## src/rtl/stepper_pkg.sv

```systemverilog
// Shared constants and types for the stepper motor lines.
// Imported by the step tracker and the future motion controller.
package stepper_pkg;

  localparam int unsigned POS_W_DEF   = 32;
  localparam int unsigned TIMEOUT_DEF = 1_000_000;

  typedef logic signed [POS_W_DEF-1:0] pos_t;

  // Idle (inactive) levels of the driver lines
  localparam logic STEP_IDLE  = 1'b0;
  localparam logic DIR_IDLE   = 1'b0;
  localparam logic NHOME_IDLE = 1'b1;
  localparam logic NFLT_IDLE  = 1'b1;

endpackage

```

## src/rtl/sync_edge.sv

```systemverilog
// Multi-flop synchronizer with registered rise/fall pulses aligned to the synchronized level.
// RST_LVL should be the line's idle level so that reset release never produces an edge.
module sync_edge #(
  parameter int unsigned STAGES  = 2,
  parameter logic        RST_LVL = 1'b0
) (
  input  logic clk_100M,
  input  logic nrst,
  input  logic d_in,
  output logic q,
  output logic rise,
  output logic fall
);

  logic [STAGES-1:0] sync_q, sync_d;
  logic              rise_q, rise_d;
  logic              fall_q, fall_d;

  // Edges are taken from the last two stages so the pulse lines up with q changing
  always_comb begin
    sync_d = {sync_q[STAGES-2:0], d_in};
    rise_d = sync_q[STAGES-2] & ~sync_q[STAGES-1];
    fall_d = ~sync_q[STAGES-2] & sync_q[STAGES-1];
  end

  always_ff @(posedge clk_100M or negedge nrst) begin
    if (!nrst) begin
      sync_q <= {STAGES{RST_LVL}};
      rise_q <= 1'b0;
      fall_q <= 1'b0;
    end else begin
      sync_q <= sync_d;
      rise_q <= rise_d;
      fall_q <= fall_d;
    end
  end

  assign q    = sync_q[STAGES-1];
  assign rise = rise_q;
  assign fall = fall_q;

endmodule

```

## src/rtl/step_tracker.sv

```systemverilog
// Passive monitor of STEP/DIR/nHOME/nFAULT: reconstructs position, step period,
// motion status, home capture and a sticky driver fault for the scan controller.
module step_tracker
  import stepper_pkg::*;
#(
  parameter int unsigned POS_W       = POS_W_DEF,
  parameter int unsigned PER_W       = 24,
  parameter int unsigned SYNC_STAGES = 2,
  parameter int unsigned TIMEOUT     = TIMEOUT_DEF
) (
  input  logic             clk_100M,
  input  logic             nrst,
  input  logic             step_in,
  input  logic             dir_in,
  input  logic             nhome_in,
  input  logic             nflt_in,
  input  logic             zero_on_home,
  input  logic             clr,
  output logic [POS_W-1:0] position,
  output logic             pos_valid,
  output logic [PER_W-1:0] step_period,
  output logic             period_valid,
  output logic             moving,
  output logic             home_seen,
  output logic [POS_W-1:0] home_pos,
  output logic             fault,
  output logic             fault_latched
);

  localparam logic [PER_W-1:0] PER_MAX     = {PER_W{1'b1}};
  localparam logic [PER_W-1:0] TIMEOUT_CNT = PER_W'(TIMEOUT - 1);

  logic step_s, step_rise, step_fall;
  logic dir_s, dir_rise, dir_fall;
  logic nhome_s, nhome_rise, nhome_fall;
  logic nflt_s, nflt_rise, nflt_fall;
  logic unused_sync;

  sync_edge #(.STAGES(SYNC_STAGES), .RST_LVL(STEP_IDLE)) u_sync_step (
    .clk_100M (clk_100M),
    .nrst     (nrst),
    .d_in     (step_in),
    .q        (step_s),
    .rise     (step_rise),
    .fall     (step_fall)
  );

  sync_edge #(.STAGES(SYNC_STAGES), .RST_LVL(DIR_IDLE)) u_sync_dir (
    .clk_100M (clk_100M),
    .nrst     (nrst),
    .d_in     (dir_in),
    .q        (dir_s),
    .rise     (dir_rise),
    .fall     (dir_fall)
  );

  sync_edge #(.STAGES(SYNC_STAGES), .RST_LVL(NHOME_IDLE)) u_sync_nhome (
    .clk_100M (clk_100M),
    .nrst     (nrst),
    .d_in     (nhome_in),
    .q        (nhome_s),
    .rise     (nhome_rise),
    .fall     (nhome_fall)
  );

  sync_edge #(.STAGES(SYNC_STAGES), .RST_LVL(NFLT_IDLE)) u_sync_nflt (
    .clk_100M (clk_100M),
    .nrst     (nrst),
    .d_in     (nflt_in),
    .q        (nflt_s),
    .rise     (nflt_rise),
    .fall     (nflt_fall)
  );

  assign unused_sync = ^{step_s, step_fall, dir_rise, dir_fall, nhome_s, nhome_rise,
                         nflt_rise, nflt_fall};

  logic [POS_W-1:0] position_q, position_d, pos_after;
  logic             pos_valid_q, pos_valid_d;
  logic [PER_W-1:0] per_cnt_q, per_cnt_d, per_cnt_inc;
  logic [PER_W-1:0] step_period_q, step_period_d;
  logic             period_valid_q, period_valid_d;
  logic             ref_valid_q, ref_valid_d;
  logic             moving_q, moving_d;
  logic             home_seen_q, home_seen_d;
  logic [POS_W-1:0] home_pos_q, home_pos_d;
  logic             fault_latched_q, fault_latched_d;
  logic             fault_s;

  assign fault_s = ~nflt_s;

  always_comb begin
    pos_after = position_q;
    if (step_rise) begin
      pos_after = dir_s ? position_q + POS_W'(1) : position_q - POS_W'(1);
    end
    per_cnt_inc = (per_cnt_q == PER_MAX) ? per_cnt_q : per_cnt_q + PER_W'(1);

    position_d     = pos_after;
    pos_valid_d    = step_rise;
    home_seen_d    = home_seen_q;
    home_pos_d     = home_pos_q;
    per_cnt_d      = per_cnt_inc;
    step_period_d  = step_period_q;
    period_valid_d = 1'b0;
    ref_valid_d    = ref_valid_q;
    moving_d       = moving_q;

    // home_pos sees the same-cycle step even when zeroing discards it
    if (nhome_fall) begin
      home_pos_d  = pos_after;
      home_seen_d = 1'b1;
      if (zero_on_home) begin
        position_d = '0;
      end
    end

    if (step_rise) begin
      step_period_d  = per_cnt_inc;
      per_cnt_d      = '0;
      period_valid_d = ref_valid_q;
      ref_valid_d    = 1'b1;
      moving_d       = 1'b1;
    end else if (per_cnt_q == TIMEOUT_CNT) begin
      moving_d    = 1'b0;
      ref_valid_d = 1'b0;
    end

    if (clr) begin
      position_d     = '0;
      pos_valid_d    = 1'b0;
      home_seen_d    = 1'b0;
      home_pos_d     = '0;
      per_cnt_d      = '0;
      step_period_d  = step_period_q;
      period_valid_d = 1'b0;
      ref_valid_d    = 1'b0;
      moving_d       = 1'b0;
    end

    // An active fault overrides clr
    fault_latched_d = fault_s | (fault_latched_q & ~clr);
  end

  always_ff @(posedge clk_100M or negedge nrst) begin
    if (!nrst) begin
      position_q      <= '0;
      pos_valid_q     <= 1'b0;
      per_cnt_q       <= '0;
      step_period_q   <= '0;
      period_valid_q  <= 1'b0;
      ref_valid_q     <= 1'b0;
      moving_q        <= 1'b0;
      home_seen_q     <= 1'b0;
      home_pos_q      <= '0;
      fault_latched_q <= 1'b0;
    end else begin
      position_q      <= position_d;
      pos_valid_q     <= pos_valid_d;
      per_cnt_q       <= per_cnt_d;
      step_period_q   <= step_period_d;
      period_valid_q  <= period_valid_d;
      ref_valid_q     <= ref_valid_d;
      moving_q        <= moving_d;
      home_seen_q     <= home_seen_d;
      home_pos_q      <= home_pos_d;
      fault_latched_q <= fault_latched_d;
    end
  end

  assign position      = position_q;
  assign pos_valid     = pos_valid_q;
  assign step_period   = step_period_q;
  assign period_valid  = period_valid_q;
  assign moving        = moving_q;
  assign home_seen     = home_seen_q;
  assign home_pos      = home_pos_q;
  assign fault         = fault_s;
  assign fault_latched = fault_latched_q;

endmodule

```

## config.mk

```make
export PLATFORM = ihp-sg13g2
export DESIGN_NAME = step_tracker
export DESIGN_NICKNAME = d
export VERILOG_FILES = /design/src/rtl/stepper_pkg.sv /design/src/rtl/sync_edge.sv /design/src/rtl/step_tracker.sv
export SDC_FILE = /design/constraint.sdc
export NUM_CORES = 1
export LEC_CHECK = 0
export ABC_AREA = 1
export BUFFER_PORTS_ARGS = -buffer_cell sg13g2_buf_2
export CAP_MARGIN = 20
export CORE_ASPECT_RATIO = 0.5
export CORE_UTILIZATION = 30
export CTS_CLUSTER_DIAMETER = 120
export DETAILED_ROUTE_END_ITERATION = 10
export SYNTH_ARGS = -nofsm -noshare
export SYNTH_HDL_FRONTEND = slang
export SYNTH_SLANG_ARGS = --single-unit
```

## constraint.sdc

```tcl
create_clock -name clk_100M -period 2.7 [get_ports clk_100M]
set_clock_uncertainty 0.2 [all_clocks]
set_input_delay 0.135 -clock clk_100M [delete_from_list [all_inputs] [get_ports clk_100M]]
set_output_delay 0.135 -clock clk_100M [all_outputs]
set_load 0.02 [all_outputs]
```

## ihp-sg13g2_excerpts/config.mk

```make
# Some lines of ihp-sg13g2/config.mk
# A value set with ?= is a default, which the design's own settings replace.
export DONT_USE_CELLS += \
sg13g2_lgcp_1 \
sg13g2_sighold \
sg13g2_slgcp_1 \
sg13g2_dfrbp_2
export IO_PLACER_V ?= Metal2
export IO_PLACER_H ?= Metal3
export CORE_MARGIN ?= 17.5
export PLACE_DENSITY ?= 0.65
export MIN_ROUTING_LAYER    ?= Metal2
export MAX_ROUTING_LAYER    ?= Metal5
```

## ihp-sg13g2_excerpts/tech.lef

```lef
# Some lines of ihp-sg13g2/lef/sg13g2_tech.lef
LAYER Metal2
  TYPE ROUTING ;
  DIRECTION VERTICAL ;
  PITCH 0.48 ;
  WIDTH 0.20 ;
END Metal2
LAYER Metal3
  TYPE ROUTING ;
  DIRECTION HORIZONTAL ;
  PITCH 0.42 ;
  WIDTH 0.20 ;
END Metal3
LAYER Metal4
  TYPE ROUTING ;
  DIRECTION VERTICAL ;
  PITCH 0.48 ;
  WIDTH 0.20 ;
END Metal4
LAYER Metal5
  TYPE ROUTING ;
  DIRECTION HORIZONTAL ;
  PITCH 0.42 ;
  WIDTH 0.20 ;
END Metal5
# Some lines of ihp-sg13g2/lef/sg13g2_stdcell.lef
SITE CoreSite
  CLASS CORE ;
  SIZE 0.48 BY 3.78 ;
END CoreSite
```

## ihp-sg13g2_excerpts/setRC.tcl

```tcl
# Some lines of ihp-sg13g2/setRC.tcl
# Resistance in kohm and capacitance in pF, per um of wire. Final timing uses extracted values instead.
set_layer_rc -layer Metal2 -resistance 2.53519E-03 -capacitance 1.69121E-04
set_layer_rc -layer Metal3 -resistance 1.54329E-03 -capacitance 1.82832E-04
set_layer_rc -layer Metal4 -resistance 6.31424E-04 -capacitance 1.66454E-04
set_layer_rc -layer Metal5 -resistance 6.84051E-04 -capacitance 8.57431E-05
set_wire_rc -signal -resistance 2.07259E-03 -capacitance 1.73072E-04
set_wire_rc -clock -resistance 2.48603E-03 -capacitance 1.44812E-04
```

## ihp-sg13g2_excerpts/cells.lib

```liberty
/* An excerpt, not the whole library; the values are those that the flow read. It holds, for a
   selection of cell families, the type with the most instances after synthesis of run 1. It also
   covers part of the worst setup path after layout of run 1. Some of that path's arcs have their
   delay table, with only the index points near the path's slews and loads. The other tables are
   samples, cut to their first index points. Everything else is left out. */
/* ihp-sg13g2/lib/sg13g2_stdcell_typ_1p20V_25C.lib */
library (sg13g2_stdcell_typ_1p20V_25C) {
  delay_model : table_lookup;
  capacitive_load_unit (1,pf);
  leakage_power_unit : "1pW";
  time_unit : "1ns";
  voltage_unit : "1V";
  nom_temperature : 25;
  nom_voltage : 1.2;
  operating_conditions (sg13g2_stdcell_typ_1p20V_25C) {
    process : 1;
    temperature : 25;
    voltage : 1.2;
  }
  lu_table_template (TIMING_DELAY_7x7ds1) {
    variable_1 : input_net_transition;
    variable_2 : total_output_net_capacitance;
  }
  power_lut_template (passive_POWER_7x1ds1) {
    variable_1 : input_transition_time;
  }
  cell (sg13g2_a21oi_2) {
    area : 14.5152;
    pin (Y) {
      direction : "output";
      function : "!((A1*A2)+B1)";
      timing () {
        related_pin : "A1";
        timing_sense : negative_unate;
        timing_type : combinational;
        cell_rise (TIMING_DELAY_7x7ds1) {
          index_1 ("0.0186, 0.0966");
          index_2 ("0.001, 0.0468, 0.078");
          values ( \
            "0.0426892, 0.17852, 0.269002", \
            "0.0672979, 0.210893, 0.301835" \
          );
        }
      }
    }
    pin (A1) {
      direction : "input";
      capacitance : 0.00581304;
    }
    pin (A2) {
      direction : "input";
      capacitance : 0.00608028;
    }
    pin (B1) {
      direction : "input";
      capacitance : 0.00564011;
    }
  }
  cell (sg13g2_dfrbpq_1) {
    area : 48.9888;
    cell_leakage_power : 510.516;
    pin (Q) {
      direction : "output";
      function : "IQ";
    }
    pin (CLK) {
      direction : "input";
      capacitance : 0.00276968;
      internal_power () {
        rise_power (passive_POWER_7x1ds1) {
          index_1 ("0.0186, 0.0966, 0.174");
          values ( \
            "0.0110468, 0.0106605, 0.0106869" \
          );
        }
      }
    }
    pin (D) {
      direction : "input";
      capacitance : 0.00141962;
    }
    pin (RESET_B) {
      direction : "input";
      capacitance : 0.00508666;
    }
    ff (IQ,IQN) {
      clear : "RESET_B'";
      clocked_on : "CLK";
      next_state : "D";
    }
  }
  cell (sg13g2_dfrbpq_2) {
    area : 50.8032;
    pin (Q) {
      direction : "output";
      function : "IQ";
      timing () {
        related_pin : "CLK";
        timing_sense : non_unate;
        timing_type : rising_edge;
        cell_rise (TIMING_DELAY_7x7ds1) {
          index_1 ("0.0186, 0.0966, 0.174");
          index_2 ("0.001, 0.0468");
          values ( \
            "0.167479, 0.239245", \
            "0.205028, 0.276785", \
            "0.230715, 0.302456" \
          );
        }
      }
    }
    pin (CLK) {
      direction : "input";
      capacitance : 0.00277906;
    }
    pin (D) {
      direction : "input";
      capacitance : 0.00142328;
    }
    pin (RESET_B) {
      direction : "input";
      capacitance : 0.00513072;
    }
    ff (IQ,IQN) {
      clear : "RESET_B'";
      clocked_on : "CLK";
      next_state : "D";
    }
  }
  cell (sg13g2_inv_1) {
    area : 5.4432;
    cell_leakage_power : 63.0032;
    pin (Y) {
      direction : "output";
      function : "!(A)";
    }
    pin (A) {
      direction : "input";
      capacitance : 0.00286745;
    }
  }
  cell (sg13g2_inv_4) {
    area : 10.8864;
    pin (Y) {
      direction : "output";
      function : "!(A)";
      timing () {
        related_pin : "A";
        timing_sense : negative_unate;
        timing_type : combinational;
        cell_fall (TIMING_DELAY_7x7ds1) {
          index_1 ("0.0186, 0.0966, 0.174");
          index_2 ("0.001, 0.0936");
          values ( \
            "0.0162646, 0.0721143", \
            "0.0319803, 0.117677", \
            "0.0399339, 0.151627" \
          );
        }
      }
    }
    pin (A) {
      direction : "input";
      capacitance : 0.0112211;
    }
  }
  cell (sg13g2_nor2_1) {
    area : 7.2576;
    cell_leakage_power : 82.9235;
    pin (Y) {
      direction : "output";
      function : "!(A+B)";
    }
    pin (A) {
      direction : "input";
      capacitance : 0.00304068;
    }
    pin (B) {
      direction : "input";
      capacitance : 0.00291906;
    }
  }
  cell (sg13g2_nor2_2) {
    area : 10.8864;
    pin (Y) {
      direction : "output";
      function : "!(A+B)";
      timing () {
        related_pin : "A";
        timing_sense : negative_unate;
        timing_type : combinational;
        cell_rise (TIMING_DELAY_7x7ds1) {
          index_1 ("0.0186, 0.0966, 0.174");
          index_2 ("0.001, 0.0234");
          values ( \
            "0.0393946, 0.106203", \
            "0.0627281, 0.136898", \
            "0.0745904, 0.16073" \
          );
        }
      }
    }
    pin (A) {
      direction : "input";
      capacitance : 0.00580332;
    }
    pin (B) {
      direction : "input";
      capacitance : 0.00560432;
    }
  }
  cell (sg13g2_o21ai_1) {
    area : 9.072;
    cell_leakage_power : 126.64;
    pin (Y) {
      direction : "output";
      function : "!((A1+A2)*B1)";
    }
    pin (A1) {
      direction : "input";
      capacitance : 0.00337155;
    }
    pin (A2) {
      direction : "input";
      capacitance : 0.0033406;
    }
    pin (B1) {
      direction : "input";
      capacitance : 0.00320963;
    }
  }
}
```

=== Use of the excerpt's cells after synthesis of run 1 ===
{| class="wikitable"
|+ Cells by type
! cell type !! number !! total area (um2)
|-
| dfrbpq_1 || 127 || 6221.6
|-
| inv_1 || 86 || 468.1
|-
| o21ai_1 || 79 || 716.7
|-
| nor2_1 || 79 || 573.4
|-
| nor2_2 || 15 || 163.3
|-
| a21oi_2 || 8 || 116.1
|-
| inv_4 || 1 || 10.9
|-
| types not in the excerpt (26) || 344 || 3585.3
|-
| total || 739 || 11855.3
|}

=== Cell delays on the worst setup path of the routed design of run 1 ===
Loads are pin plus wire capacitance. Wire resistance can move a delay away from a plain table lookup.

* Path type: reg2reg
* Clock arrival at the launching flip-flop: 0.2844 ns

{| class="wikitable"
|+ Arc by arc
! cell type !! arc !! transitions !! input wire delay (ns) !! input transition (ns) !! load (pF) !! arc delay (ns) !! output arrival (ns)
|-
| dfrbpq_2 || CLK -> Q || rise -> rise || 0.0000 || 0.0189 || 0.0141 || 0.1880 || 0.4724
|-
| nand2_2 || B -> Y || rise -> fall || 0.0001 || 0.0419 || 0.0191 || 0.0813 || 0.5539
|-
| nor3_2 || B -> Y || fall -> rise || 0.0003 || 0.0710 || 0.0102 || 0.1230 || 0.6771
|-
| nand2_2 || B -> Y || rise -> fall || 0.0001 || 0.1005 || 0.0134 || 0.0888 || 0.7660
|-
| nor2_2 || A -> Y || fall -> rise || 0.0001 || 0.0572 || 0.0067 || 0.0688 || 0.8349
|-
| inv_2 || A -> Y || rise -> fall || 0.0000 || 0.0474 || 0.0159 || 0.0445 || 0.8795
|-
| nor2_2 || A -> Y || fall -> rise || 0.0002 || 0.0343 || 0.0061 || 0.0597 || 0.9394
|-
| inv_2 || A -> Y || rise -> fall || 0.0000 || 0.0473 || 0.0120 || 0.0391 || 0.9785
|-
| nor3_2 || B -> Y || fall -> rise || 0.0001 || 0.0283 || 0.0105 || 0.1101 || 1.0888
|-
| nand2_2 || B -> Y || rise -> fall || 0.0002 || 0.1008 || 0.0152 || 0.0932 || 1.1821
|-
| nor2_2 || A -> Y || fall -> rise || 0.0002 || 0.0621 || 0.0064 || 0.0695 || 1.2518
|-
| inv_2 || A -> Y || rise -> fall || 0.0001 || 0.0484 || 0.0197 || 0.0504 || 1.3022
|-
| (+3 left out) || n/a || n/a || n/a || n/a || n/a || n/a || n/a
|-
| nand2_2 || B -> Y || rise -> fall || 0.0002 || 0.1404 || 0.0103 || 0.0899 || 1.6858
|-
| nor2_2 || A -> Y || fall -> rise || 0.0001 || 0.0536 || 0.0125 || 0.0859 || 1.7718
|-
| inv_4 || A -> Y || rise -> fall || 0.0001 || 0.0708 || 0.0211 || 0.0432 || 1.8150
|-
| nor2_2 || A -> Y || fall -> rise || 0.0003 || 0.0300 || 0.0134 || 0.0804 || 1.8957
|-
| nand3_1 || A -> Y || rise -> fall || 0.0001 || 0.0761 || 0.0079 || 0.1073 || 2.0031
|-
| nand3b_1 || A_N -> Y || fall -> fall || 0.0001 || 0.0931 || 0.0169 || 0.2041 || 2.2073
|-
| nor2b_2 || A -> Y || fall -> rise || 0.0002 || 0.1628 || 0.0099 || 0.0932 || 2.3008
|-
| buf_2 || A -> X || rise -> rise || 0.0002 || 0.0784 || 0.0126 || 0.1027 || 2.4036
|-
| buf_8 || A -> X || rise -> rise || 0.0002 || 0.0384 || 0.0426 || 0.0814 || 2.4853
|-
| inv_8 || A -> Y || rise -> fall || 0.0009 || 0.0340 || 0.0455 || 0.0334 || 2.5196
|-
| a21oi_2 || A1 -> Y || fall -> rise || 0.0009 || 0.0255 || 0.0040 || 0.0538 || 2.5742
|-
| a21o_1 || B1 -> X || rise -> rise || 0.0000 || 0.0636 || 0.0047 || 0.0835 || 2.6578
|}

* Arrival time: 2.6579 ns
* Required time: 2.6639 ns
* Setup slack: 0.0061 ns

==> impl_metrics.csv, run 1 <==
group,metric,value,unit
synth,synthesis.area,11860,um2
sta,tns,0,ns
sta,rsz0062_at_grt,"true",
synth,synth_cell_type_count,33,
die,core_area,38210,um2
route,metal2_length,14660,um
final_layout,layout_commonest_cell,"dfrbpq_1",
die,core.rowCount,36,
clocking,clock_latency,0.29,ns
global_route,grt-ovfl-total,0,
sta,achievable-frequency,371.2,MHz
synth,synth-seq-area-share,52.48,%
sta,slew_headroom,87.14,%
synth,ys_top_cells_by_area,"dfrbpq_1 (52%), o21ai_1 (6.0%), a21oi_1 (5.4%)",
die,die-width,316.1,um
worst_hold_path,min_path_type,"flop to flop",
synth,ys_seq_elements,127,
synth,synth_nets,747,
sta,finalHoldViolCount,0,
final_layout,area_growth,32.06,%
global_route,grt_pass1_wl,37200,um
synth,yosys_warnings,1,
sta,hold_slack,0.005838,ns
synth,postSynthAreaPerCell,16.04,um2
synth,netlist_instances,739,
die,initial_core_util,31.03,%
setup_path,crit_family,"simple AND/OR/NAND/NOR gates",
power_and_ir_drop,p_leak,1541,nW
global_route,track_usage,5.646,%
die,dieArea,55500,um2
route,post_drt_wl_per_cell,25.03,um
final_layout,finish.instance_area,15660,um2
route,drc,0,
final_layout,drive_gt1_share,24.22,%
setup_path,crit_path_frequent_cell,"nor2_2",
global_route,grt_pass1_vias,5579,
power_and_ir_drop,power,6.769,mW
outcome,outcome,"finished, violations left",
sta,slew_viol_final,0,
clocking,cts_tree,"done",
job,drv_cap,0,
placement,place_hpwl,17830,um
clocking,cts_buffers,49,
route,ant_nets,0,
clocking,cts_root_buf,"buf_16",
die,fp.dieH,175.6,um
route,metal3_length,8827,um
power_and_ir_drop,ir_drop,6.851,mV
final_layout,layout_common_cells,"dfrbpq_1 (123), buf_2 (108), inv_1 (85), buf_1 (82), o21ai_1 (79)",
route,dr.pass1.iters,5,
placement,numPortBuffers,101,
clocking,htree_levels,5,
global_route,antenna_found_initial,0,
route,routed_wl,24080,um
setup_path,worstPathMaxFanout,8,
sta,drv_fanout,1,
power_and_ir_drop,p_per_area,432.3,nW/um2
route,num_vias,5551,
setup_path,cp_slowest_cell,"nand3b_1",
synth,synth_top_area_cell,"dfrbpq_1",
setup_path,worst_path_largest_cell_delay,0.20,ns
final_layout,diodes,0,
global_route,grt_max_degree,17,
placement,gp_congestion,0.4587,
route,via_per_inst,5.770,
outcome,violations,"fanout limit",
die,io_pins,102,
final_layout,nNetsFinal,971,
route,first_iter_violations,317,
clocking,clk_pin_slew_worst_paths,0.02,ns
setup_path,cp_data_arrival_time,2.66,ns
setup_path,crit_path_end_kind,"flop",
route,wl_metal4,583,um
sta,fin_crit_sh,99.78,%
setup_path,path_buf_inv,8,
sta,fin_crit,2.694,ns
clocking,clkSinkCount,127,
sta,setup_violations,0,
clocking,cts_buffer_depth,3,
die,tap_cells,0,
setup_path,critPathKind,"flop to flop",
setup_path,required,2.66,ns
setup_path,crit_path_start_kind,"flop",
sta,worst_slew_pin_slew,0.3224,ns
placement,postPlaceCellArea,12940,um2
synth,netlist.area_leader.share,52.48,%
## flip-flops by register name, indices dropped and copies added, names as in the netlist, 2 cells and up
signal,cells
home_pos,32
per_cnt_q,24
position,32
step_period,24
u_sync_dir.sync_q,2
u_sync_nflt.sync_q,2
u_sync_nhome.sync_q,2
u_sync_step.sync_q,2
## power by group
group	total, mW	switching, mW	internal (mW)
clock network	3.46	0.838	2.62
logic	0.523	0.319	0.204
registers	2.78	0.0636	2.72
total	6.77	1.22	5.55
## repair_timing
action | 4_1_cts | 5_1_grt
setup buffers | 1 | 32
resized for setup | 0 | 27
hold endpoints to repair | 16 | 0
pin swaps | 0 | 20
hold buffers | 9 | 0
endpoints found under the setup margin | 14 | 53
## logic make-up after synthesis
logic type      after synthesis  synth area share, %
simple gates                260                18.72
compound gates              168                13.56
flops                       127                52.48
buf+inv                     124                7.040
xor+xnor                     32                3.918
mux                          28                4.285
## worst paths after layout
kind	cells after the start	from	to	slack [ns]
worst max register to register	26	per_cnt_q[0]	step_period[18]	0.006
worst max-delay path	26	per_cnt_q[0]	step_period[18]	0.006
max in group asynchronous	5	nrst	step_period[8]	1.31
min in group asynchronous	2	nrst	position[22]	0.30
worst min register to register	0	u_sync_dir.sync_q[0]	u_sync_dir.sync_q[1]	0.006
worst min-delay path	0	u_sync_dir.sync_q[0]	u_sync_dir.sync_q[1]	0.006
## per-stage QoR
step	worst slack (ns)	util (%)	std cells
6_report	0.006066	40.97	962
4_1_cts	0.01890	40.09	930
2_1_floorplan	0.4068	-	739
3_3_place_gp	0.09675	33.86	870
5_1_grt	-0.2125	40.97	962
3_5_place_dp	0.02412	33.86	870
## area by class of cell
| type | instances | area [um2] |
|---|---|---|
| Sequential cell | 127 | 6229 |
| Fill cell | 2274 | 22550 |
| Clock buffer | 49 | 2223 |
| Inverter | 95 | 551.6 |
| Multi-Input combinational cell | 488 | 4864 |
| Timing Repair Buffer | 202 | 1784 |
| Clock inverter | 1 | 5.443 |
## per-layer routing
metal,vias to the layer above,share of wire (%),GRT usage [%]
Metal4,2,2.4,0.04632
Metal1,2953,-,-
Metal5,-,0.012,0
Metal3,115,37,7.798
Metal2,2481,61,15.53
## synth_stat cells
cell type and n:
inv_4 1, nor2_2 15, inv_8 1, buf_2 3, nand4_1 6, buf_8 2, nand2_1 61, inv_2 7
mux2_1 28, nor4_1 1, xnor2_1 29, a21o_1 8, nor2b_2 1, o21ai_1 79, and2_1 35, or2_1 1
nor3_1 10, dfrbpq_1 127, nand2b_1 6, and3_1 1, buf_16 1, a21oi_2 8, nor2b_1 5, xor2_1 3
nand3b_1 3, a21oi_1 71, nand2_2 15, a221oi_1 2, nor2_1 79, nand3_1 17, buf_1 23, nor3_2 4
inv_1 86
Power figures use the tool's default switching activity.
==> run 2, diff against run 1 <==
PLACE_DENSITY = 0.51   (was default)
clock period = 2.2 ns   (was 2.7 ns; I/O delays follow)
==> run 2 against run 1 <==
Effect of this change:
- the run ends with fanout limit, setup timing unresolved
- clock-buffer cell count increased by 2
- sequential power up 23%
- hold slack worse by 0.0025 ns
- highest routed layer is now Metal4
- largest cell class unchanged
==> impl_metrics.csv, run 2 (synthesized netlist as in run 1, its figures left out) <==
group,metric,value,unit
outcome,outcome,"finished, violations left",
outcome,violations,"fanout limit, setup timing",
sta,worst_slew_pin_slew,0.2674,ns
placement,gp_congestion,0.4578,
final_layout,layout_common_cells,"buf_1 (225), dfrbpq_1 (121), buf_2 (121), inv_1 (83), o21ai_1 (79)",
sta,finalHoldViolCount,0,
global_route,grt_pass1_wl,43630,um
die,core_area,38210,um2
sta,hold_slack,0.003302,ns
global_route,antenna_found_initial,0,
setup_path,crit_path_frequent_cell,"nor2_2",
route,first_iter_violations,303,
clocking,clock_latency,0.28,ns
sta,setup_violations,67,
job,drv_cap,0,
setup_path,r2r_cells,26,
worst_hold_path,holdPathStages,0,
route,routed_wl,27770,um
power_and_ir_drop,p_per_area,486.5,nW/um2
route,post_drt_wl_per_cell,24.51,um
sta,fin_crit,2.560,ns
final_layout,finalNonFillerCells,1133,
power_and_ir_drop,p_leak,1435,nW
clocking,cts_tree,"done",
final_layout,drive_gt1_share,27.27,%
die,core.rowCount,36,
sta,fin_crit_sh,116.4,%
global_route,track_usage,6.615,%
setup_path,cp_slowest_cell,"dfrbpq_2",
final_layout,diodes,0,
global_route,grt-ovfl-total,0,
sta,tns,-15.81,ns
final_layout,layout_commonest_cell,"buf_1",
clocking,cts_buffer_depth,3,
global_route,grt_max_degree,17,
clocking,clk_pin_slew_worst_paths,0.02,ns
die,die-width,316.1,um
setup_path,worstPathMaxFanout,8,
sta,rsz0062_at_grt,"true",
clocking,clkSinkCount,127,
global_route,grt.busiest_layer,"Metal2",
die,initial_core_util,31.03,%
setup_path,worst_path_largest_cell_delay,0.18,ns
placement,dp_cells,952,
die,fp.dieH,175.6,um
power_and_ir_drop,power,8.462,mW
sta,slew_viol_final,0,
route,num_vias,6274,
clocking,htree_levels,5,
sta,slew_headroom,89.33,%
final_layout,fill_cells,2289,
setup_path,path_buf_inv,8,
die,dieArea,55500,um2
placement,place_hpwl,18790,um
route,drc,0,
worst_hold_path,min_path_type,"flop to flop",
setup_path,critPathKind,"flop to flop",
die,io_pins,102,
route,ant_nets,0,
route,via_per_inst,5.538,
route,dr.pass1.iters,5,
sta,achievable-frequency,390.6,MHz
final_layout,nNetsFinal,1140,
die,tap_cells,0,
power_and_ir_drop,ir_drop,12.85,mV
global_route,grt.metal2_usage,17.39,%
placement,numPortBuffers,101,
global_route,grt_pass1_vias,6502,
setup_path,cp_data_arrival_time,2.52,ns
setup_path,crit_path_end_kind,"flop",
sta,fin_ws,-0.3602,ns
final_layout,area_growth,46.71,%
global_route,grt_util_metal3,9.586,%
global_route,metal4_usage,0.2934,%
setup_path,crit_family,"simple AND/OR/NAND/NOR gates",
setup_path,required,2.16,ns
setup_path,crit_path_start_kind,"flop",
clocking,cts_buffers,49,
sta,drv_fanout,1,
clocking,cts_root_buf,"buf_16",
setup_path,worstSetupPathDepth,26,
-- run 2: cell count changes in the layout (fill, tap and decap cells not counted), sizes merged --
cell / delta
dlygate4sd3: -1
buf: +172
-- run 2: worst reg2reg max path, stage by stage (launching register included) --
cell and delay, ns:
dfrbpq_2 0.18, nand2_2 0.06, nor3_2 0.11, nand2_2 0.09
nor2_2 0.07, inv_2 0.04, nor2_2 0.05, inv_2 0.04
nor3_2 0.11, buf_2 0.11, nand2_2 0.06, nor2_2 0.08
inv_2 0.04, nor2_2 0.07, inv_2 0.05, nor3_2 0.09
nand2_2 0.07, nor2_2 0.08, inv_4 0.04, nor2_2 0.06
nand3_1 0.11, nand3b_1 0.16, nor2b_2 0.15, buf_8 0.14
buf_16 0.08, a21oi_2 0.03, a21oi_1 0.07
-- run 2: final timing paths --
kind / from / to / slack, ns
min in group asynchronous: nrst / home_pos[29] / 0.27
max in group asynchronous: nrst / per_cnt_q[2] / 0.94
max: per_cnt_q[0] / step_period[15] / -0.36
min: u_sync_dir.sync_q[0] / u_sync_dir.sync_q[1] / 0.003
max reg2reg: per_cnt_q[0] / step_period[15] / -0.36
min reg2reg: u_sync_dir.sync_q[0] / u_sync_dir.sync_q[1] / 0.003
-- run 2: area by class of cell --
type                            count  area [um2]  area share [%]
Sequential cell                   127        6232           35.83
Multi-Input combinational cell    488        5048           29.02
Timing Repair Buffer              371        3308           19.02
Clock buffer                       51        2237           12.86
Inverter                           95       562.5           3.234
Clock inverter                      1       5.443         0.03130
-- run 2: stage by stage --
step	utilization, %	cell area [um2]	worst slack (ns)
finish	45.52	17390	-0.3602
global route	45.52	17390	-0.5228
CTS	44.39	16960	-0.05481
detailed placement	35.73	13650	-0.1848
global placement	35.73	13650	-0.1085
floorplan	-	11880	-0.07666
-- run 2: routing by layer --
metal | wire length, um | vias up
Metal5 | 0 | -
Metal4 | 783 | 0
Metal3 | 10590 | 125
Metal2 | 16390 | 2844
Metal1 | - | 3305
-- run 2: report_power, final --
group          total [mW]  internal, mW  switching (mW)
clock                4.30          3.23            1.07
combinational       0.751         0.319           0.432
sequential           3.41          3.34          0.0720
total                8.46          6.89            1.57
-- run 2: repair_timing --
action / in CTS / in global routing
hold buffers: 8 / 0
pin swaps: 17 / 22
setup buffers: 112 / 39
endpoints found under the setup margin: 54 / 80
endpoints found under the hold margin: 19 / 0
gates resized for setup: 32 / 66
==> run 3, diff against run 2 <==
ABC_AREA = default   (was 1)
GPL_TIMING_DRIVEN = 0   (was default)
==> run 3 against run 2 <==
Effect of this change:
- non-clock buffer count is 140 lower
- largest power group unchanged
- first-iteration DRC count is 16% lower
- clock-buffer cell count decreased by 2
- wire length increased by 5.4%
- largest cell class unchanged
- sequential cell count unchanged
- the run ends with hold timing, fanout limit unresolved
- highest routed layer is now Metal5
- clock power shrank 0.9%
==> impl_metrics.csv, run 3 <==
group,metric,value,unit
outcome,outcome,"finished, violations left",
outcome,violations,"hold timing, fanout limit",
setup_path,required,2.16,ns
setup_path,crit_path_end_kind,"flop",
power_and_ir_drop,p_per_area,521.6,nW/um2
die,core_area,38080,um2
clocking,cts_root_buf,"buf_16",
die,io_pins,102,
synth,synth_top_area_cell,"dfrbpq_1",
final_layout,nNetsFinal,939,
clocking,cts_buffer_depth,3,
synth,netlist.area_leader.share,52.76,%
route,routed_wl,29260,um
synth,synth.mux.area_fraction,2.308,%
setup_path,crit_path_end,"step_period[20]",
sta,slew_headroom,87.17,%
route,top_layer,"Metal5",
sta,slew_viol_final,0,
placement,gp_congestion,0.4624,
synth,synthesis.area,11790,um2
placement,dp_slack,-0.04788,ns
sta,hold_slack,-0.004353,ns
setup_path,cp_data_arrival_time,2.02,ns
setup_path,worst_path_largest_cell_delay,0.23,ns
synth,synthFlopType,"dfrbpq_1",
synth,synth_nets,717,
sta,setup_violations,0,
power_and_ir_drop,ir_drop,5.937,mV
global_route,antenna_found_initial,0,
synth,yosys_warnings,1,
clocking,clock_latency,0.29,ns
synth,ys_top_cells_by_area,"dfrbpq_1 (53%), nor2_1 (6.0%), a21oi_1 (4.2%)",
synth,netlist_instances,709,
final_layout,layout_commonest_cell,"dfrbpq_1",
setup_path,cp_slowest_cell,"dfrbpq_1",
synth,ys_seq_elements,127,
global_route,grt-ovfl-total,0,
sta,achievable-frequency,487.3,MHz
placement,numPortBuffers,100,
sta,rsz0062_at_grt,"false",
route,post_drt_wl_per_cell,31.46,um
synth,synth_compound_gate_area_share,10.03,%
route,num_vias,5836,
route,metal3_length,12500,um
setup_path,r2r-end,"step_period[20]",
clocking,cts_tree,"done",
sta,finalHoldViolCount,1,
setup_path,r2r_start,"per_cnt_q[0]",
route,ant_nets,0,
final_layout,area_growth,31.82,%
worst_hold_path,min_path_type,"flop to flop",
synth,ys_top_cells_by_count,"dfrbpq_1 (127), nor2_1 (98), nand2_1 (57)",
clocking,clk_pin_slew_worst_paths,0.02,ns
final_layout,diodes,0,
die,tap_cells,0,
route,wl_metal4,531,um
sta,drv_fanout,1,
route,dr.pass1.iters,5,
final_layout,utilization,40.82,%
final_layout,layout_common_cells,"dfrbpq_1 (127), buf_1 (111), buf_2 (109), nor2_1 (97), nand2_1 (57)",
global_route,grt_pass1_wl,44240,um
synth,synth-seq-area-share,52.76,%
setup_path,worstSetupStartpoint,"per_cnt_q[0]",
setup_path,critPathKind,"flop to flop",
sta,fin_crit_sh,93.28,%
global_route,grt_pass1_vias,6051,
clocking,cts_buffers,49,
placement,dp_cells,864,
die,dieArea,55260,um2
route,via_per_inst,6.275,
job,drv_cap,0,
power_and_ir_drop,p_leak,1522,nW
die,die-width,315.4,um
placement,place_hpwl,22650,um
synth,postSynthAreaPerCell,16.63,um2
sta,fin_ws,0.1479,ns
route,metal2_length,16180,um
route,first_iter_violations,254,
clocking,clkSinkCount,127,
sta,fin_crit,2.052,ns
clocking,htree_levels,5,
final_layout,drive_gt1_share,18.17,%
sta,worst_slew_pin_slew,0.3217,ns
sta,tns,0,ns
route,drc,0,
synth,yosysMostFrequentCell,"dfrbpq_1",
setup_path,r2r_cells,11,
die,fp.dieH,175.2,um
synth,synth-simple-area-share,25.09,%
die,initial_core_util,30.97,%
global_route,track_usage,7.071,%
synth,synthXorXnorAreaFrac,4.923,%
setup_path,crit_path_start_kind,"flop",
final_layout,finalNonFillerCells,930,
synth,synth_cell_type_count,32,
final_layout,fill_cells,2340,
die,core.rowCount,36,
setup_path,worstPathMaxFanout,6,
setup_path,r2r_slack,0.15,ns
setup_path,crit_chain,"and4_1 -> buf_2 -> nand4_1 -> buf_4 -> nor4_2 -> buf_1 -> and3_1 -> buf_8 -> nand4_1 -> mux2_1 -> mux2_1",
synth,synth_comb_area_leader,"simple AND/OR/NAND/NOR gates",
global_route,grt_max_degree,17,
==> run 3: timing repair <==
item / in CTS / in global routing
gates resized for setup: 1 / 5
setup buffers: 1 / 8
pin swaps: 1 / 3
gates cloned: 0 / 0
hold endpoints to repair: 9 / 0
endpoints found under the setup margin: 8 / 21
hold buffers: 7 / 0
==> run 3: cell type report <==
type / instances / area (um2) / share of cell area (%)
plain buffers: 60 / 484.4 / 3.116
clock buffers: 49 / 2223 / 14.30
clock inverters: 1 / 5.443 / 0.03501
repair buffers: 171 / 1510 / 9.711
flip-flops and latches: 127 / 6222 / 40.02
multi-input cells: 505 / 5010 / 32.22
inverters: 17 / 92.53 / 0.5952
==> run 3: logic make-up (layout without fill, tap and decap cells) <==
group / after synthesis / count (layout)
XOR/XNOR: 40 / 40
AO/OA/AOI/OAI: 124 / 124
multiplexers: 15 / 15
flip-flops: 127 / 127
buffers and inverters: 77 / 298
AND/OR/NAND/NOR: 326 / 326
==> run 3: power by group <==
group	internal, mW	switching (mW)
registers	3.24	0.0417
logic	0.204	0.361
clock network	3.22	1.04
==> run 3: layer usage <==
layer / track usage [%] / vias to the layer above
Metal5: 0 / -
Metal1: - / 2980
Metal4: 0 / 4
Metal2: 18.06 / 2740
Metal3: 10.92 / 112
==> run 3: critical path, delay by kind of cell (launching register included) <==
family,cells,cell delay (ns)
and+or+nand+nor,5,0.75
buffers and inverters,4,0.47
DFF,1,0.23
muxes,2,0.28
==> run 3: how the worst min path moves through the flow <==
stage	from	endpoint	cells after the start
after CTS	u_sync_nhome.sync_q[0]	u_sync_nhome.sync_q[1]	0
after detailed placement	u_sync_nflt.sync_q[0]	u_sync_nflt.sync_q[1]	0
after global placement	u_sync_nflt.sync_q[0]	u_sync_nflt.sync_q[1]	0
after floorplan	dir_in	u_sync_dir.sync_q[0]	0
final	u_sync_dir.sync_q[0]	u_sync_dir.sync_q[1]	0
after global routing	u_sync_nhome.sync_q[0]	u_sync_nhome.sync_q[1]	0
==> run 3: through the flow <==
stage / hold slack (ns) / instance area [um2] / power [mW]
after floorplan: -0.05777 / 11790 / 3.619
after global placement: -0.01568 / 12700 / 3.831
after detailed placement: -0.01578 / 13100 / 3.853
after CTS: 0.0005322 / 15450 / 8.141
after global routing: 0.003472 / 15550 / 8.332
final: -0.004353 / 15550 / 8.109
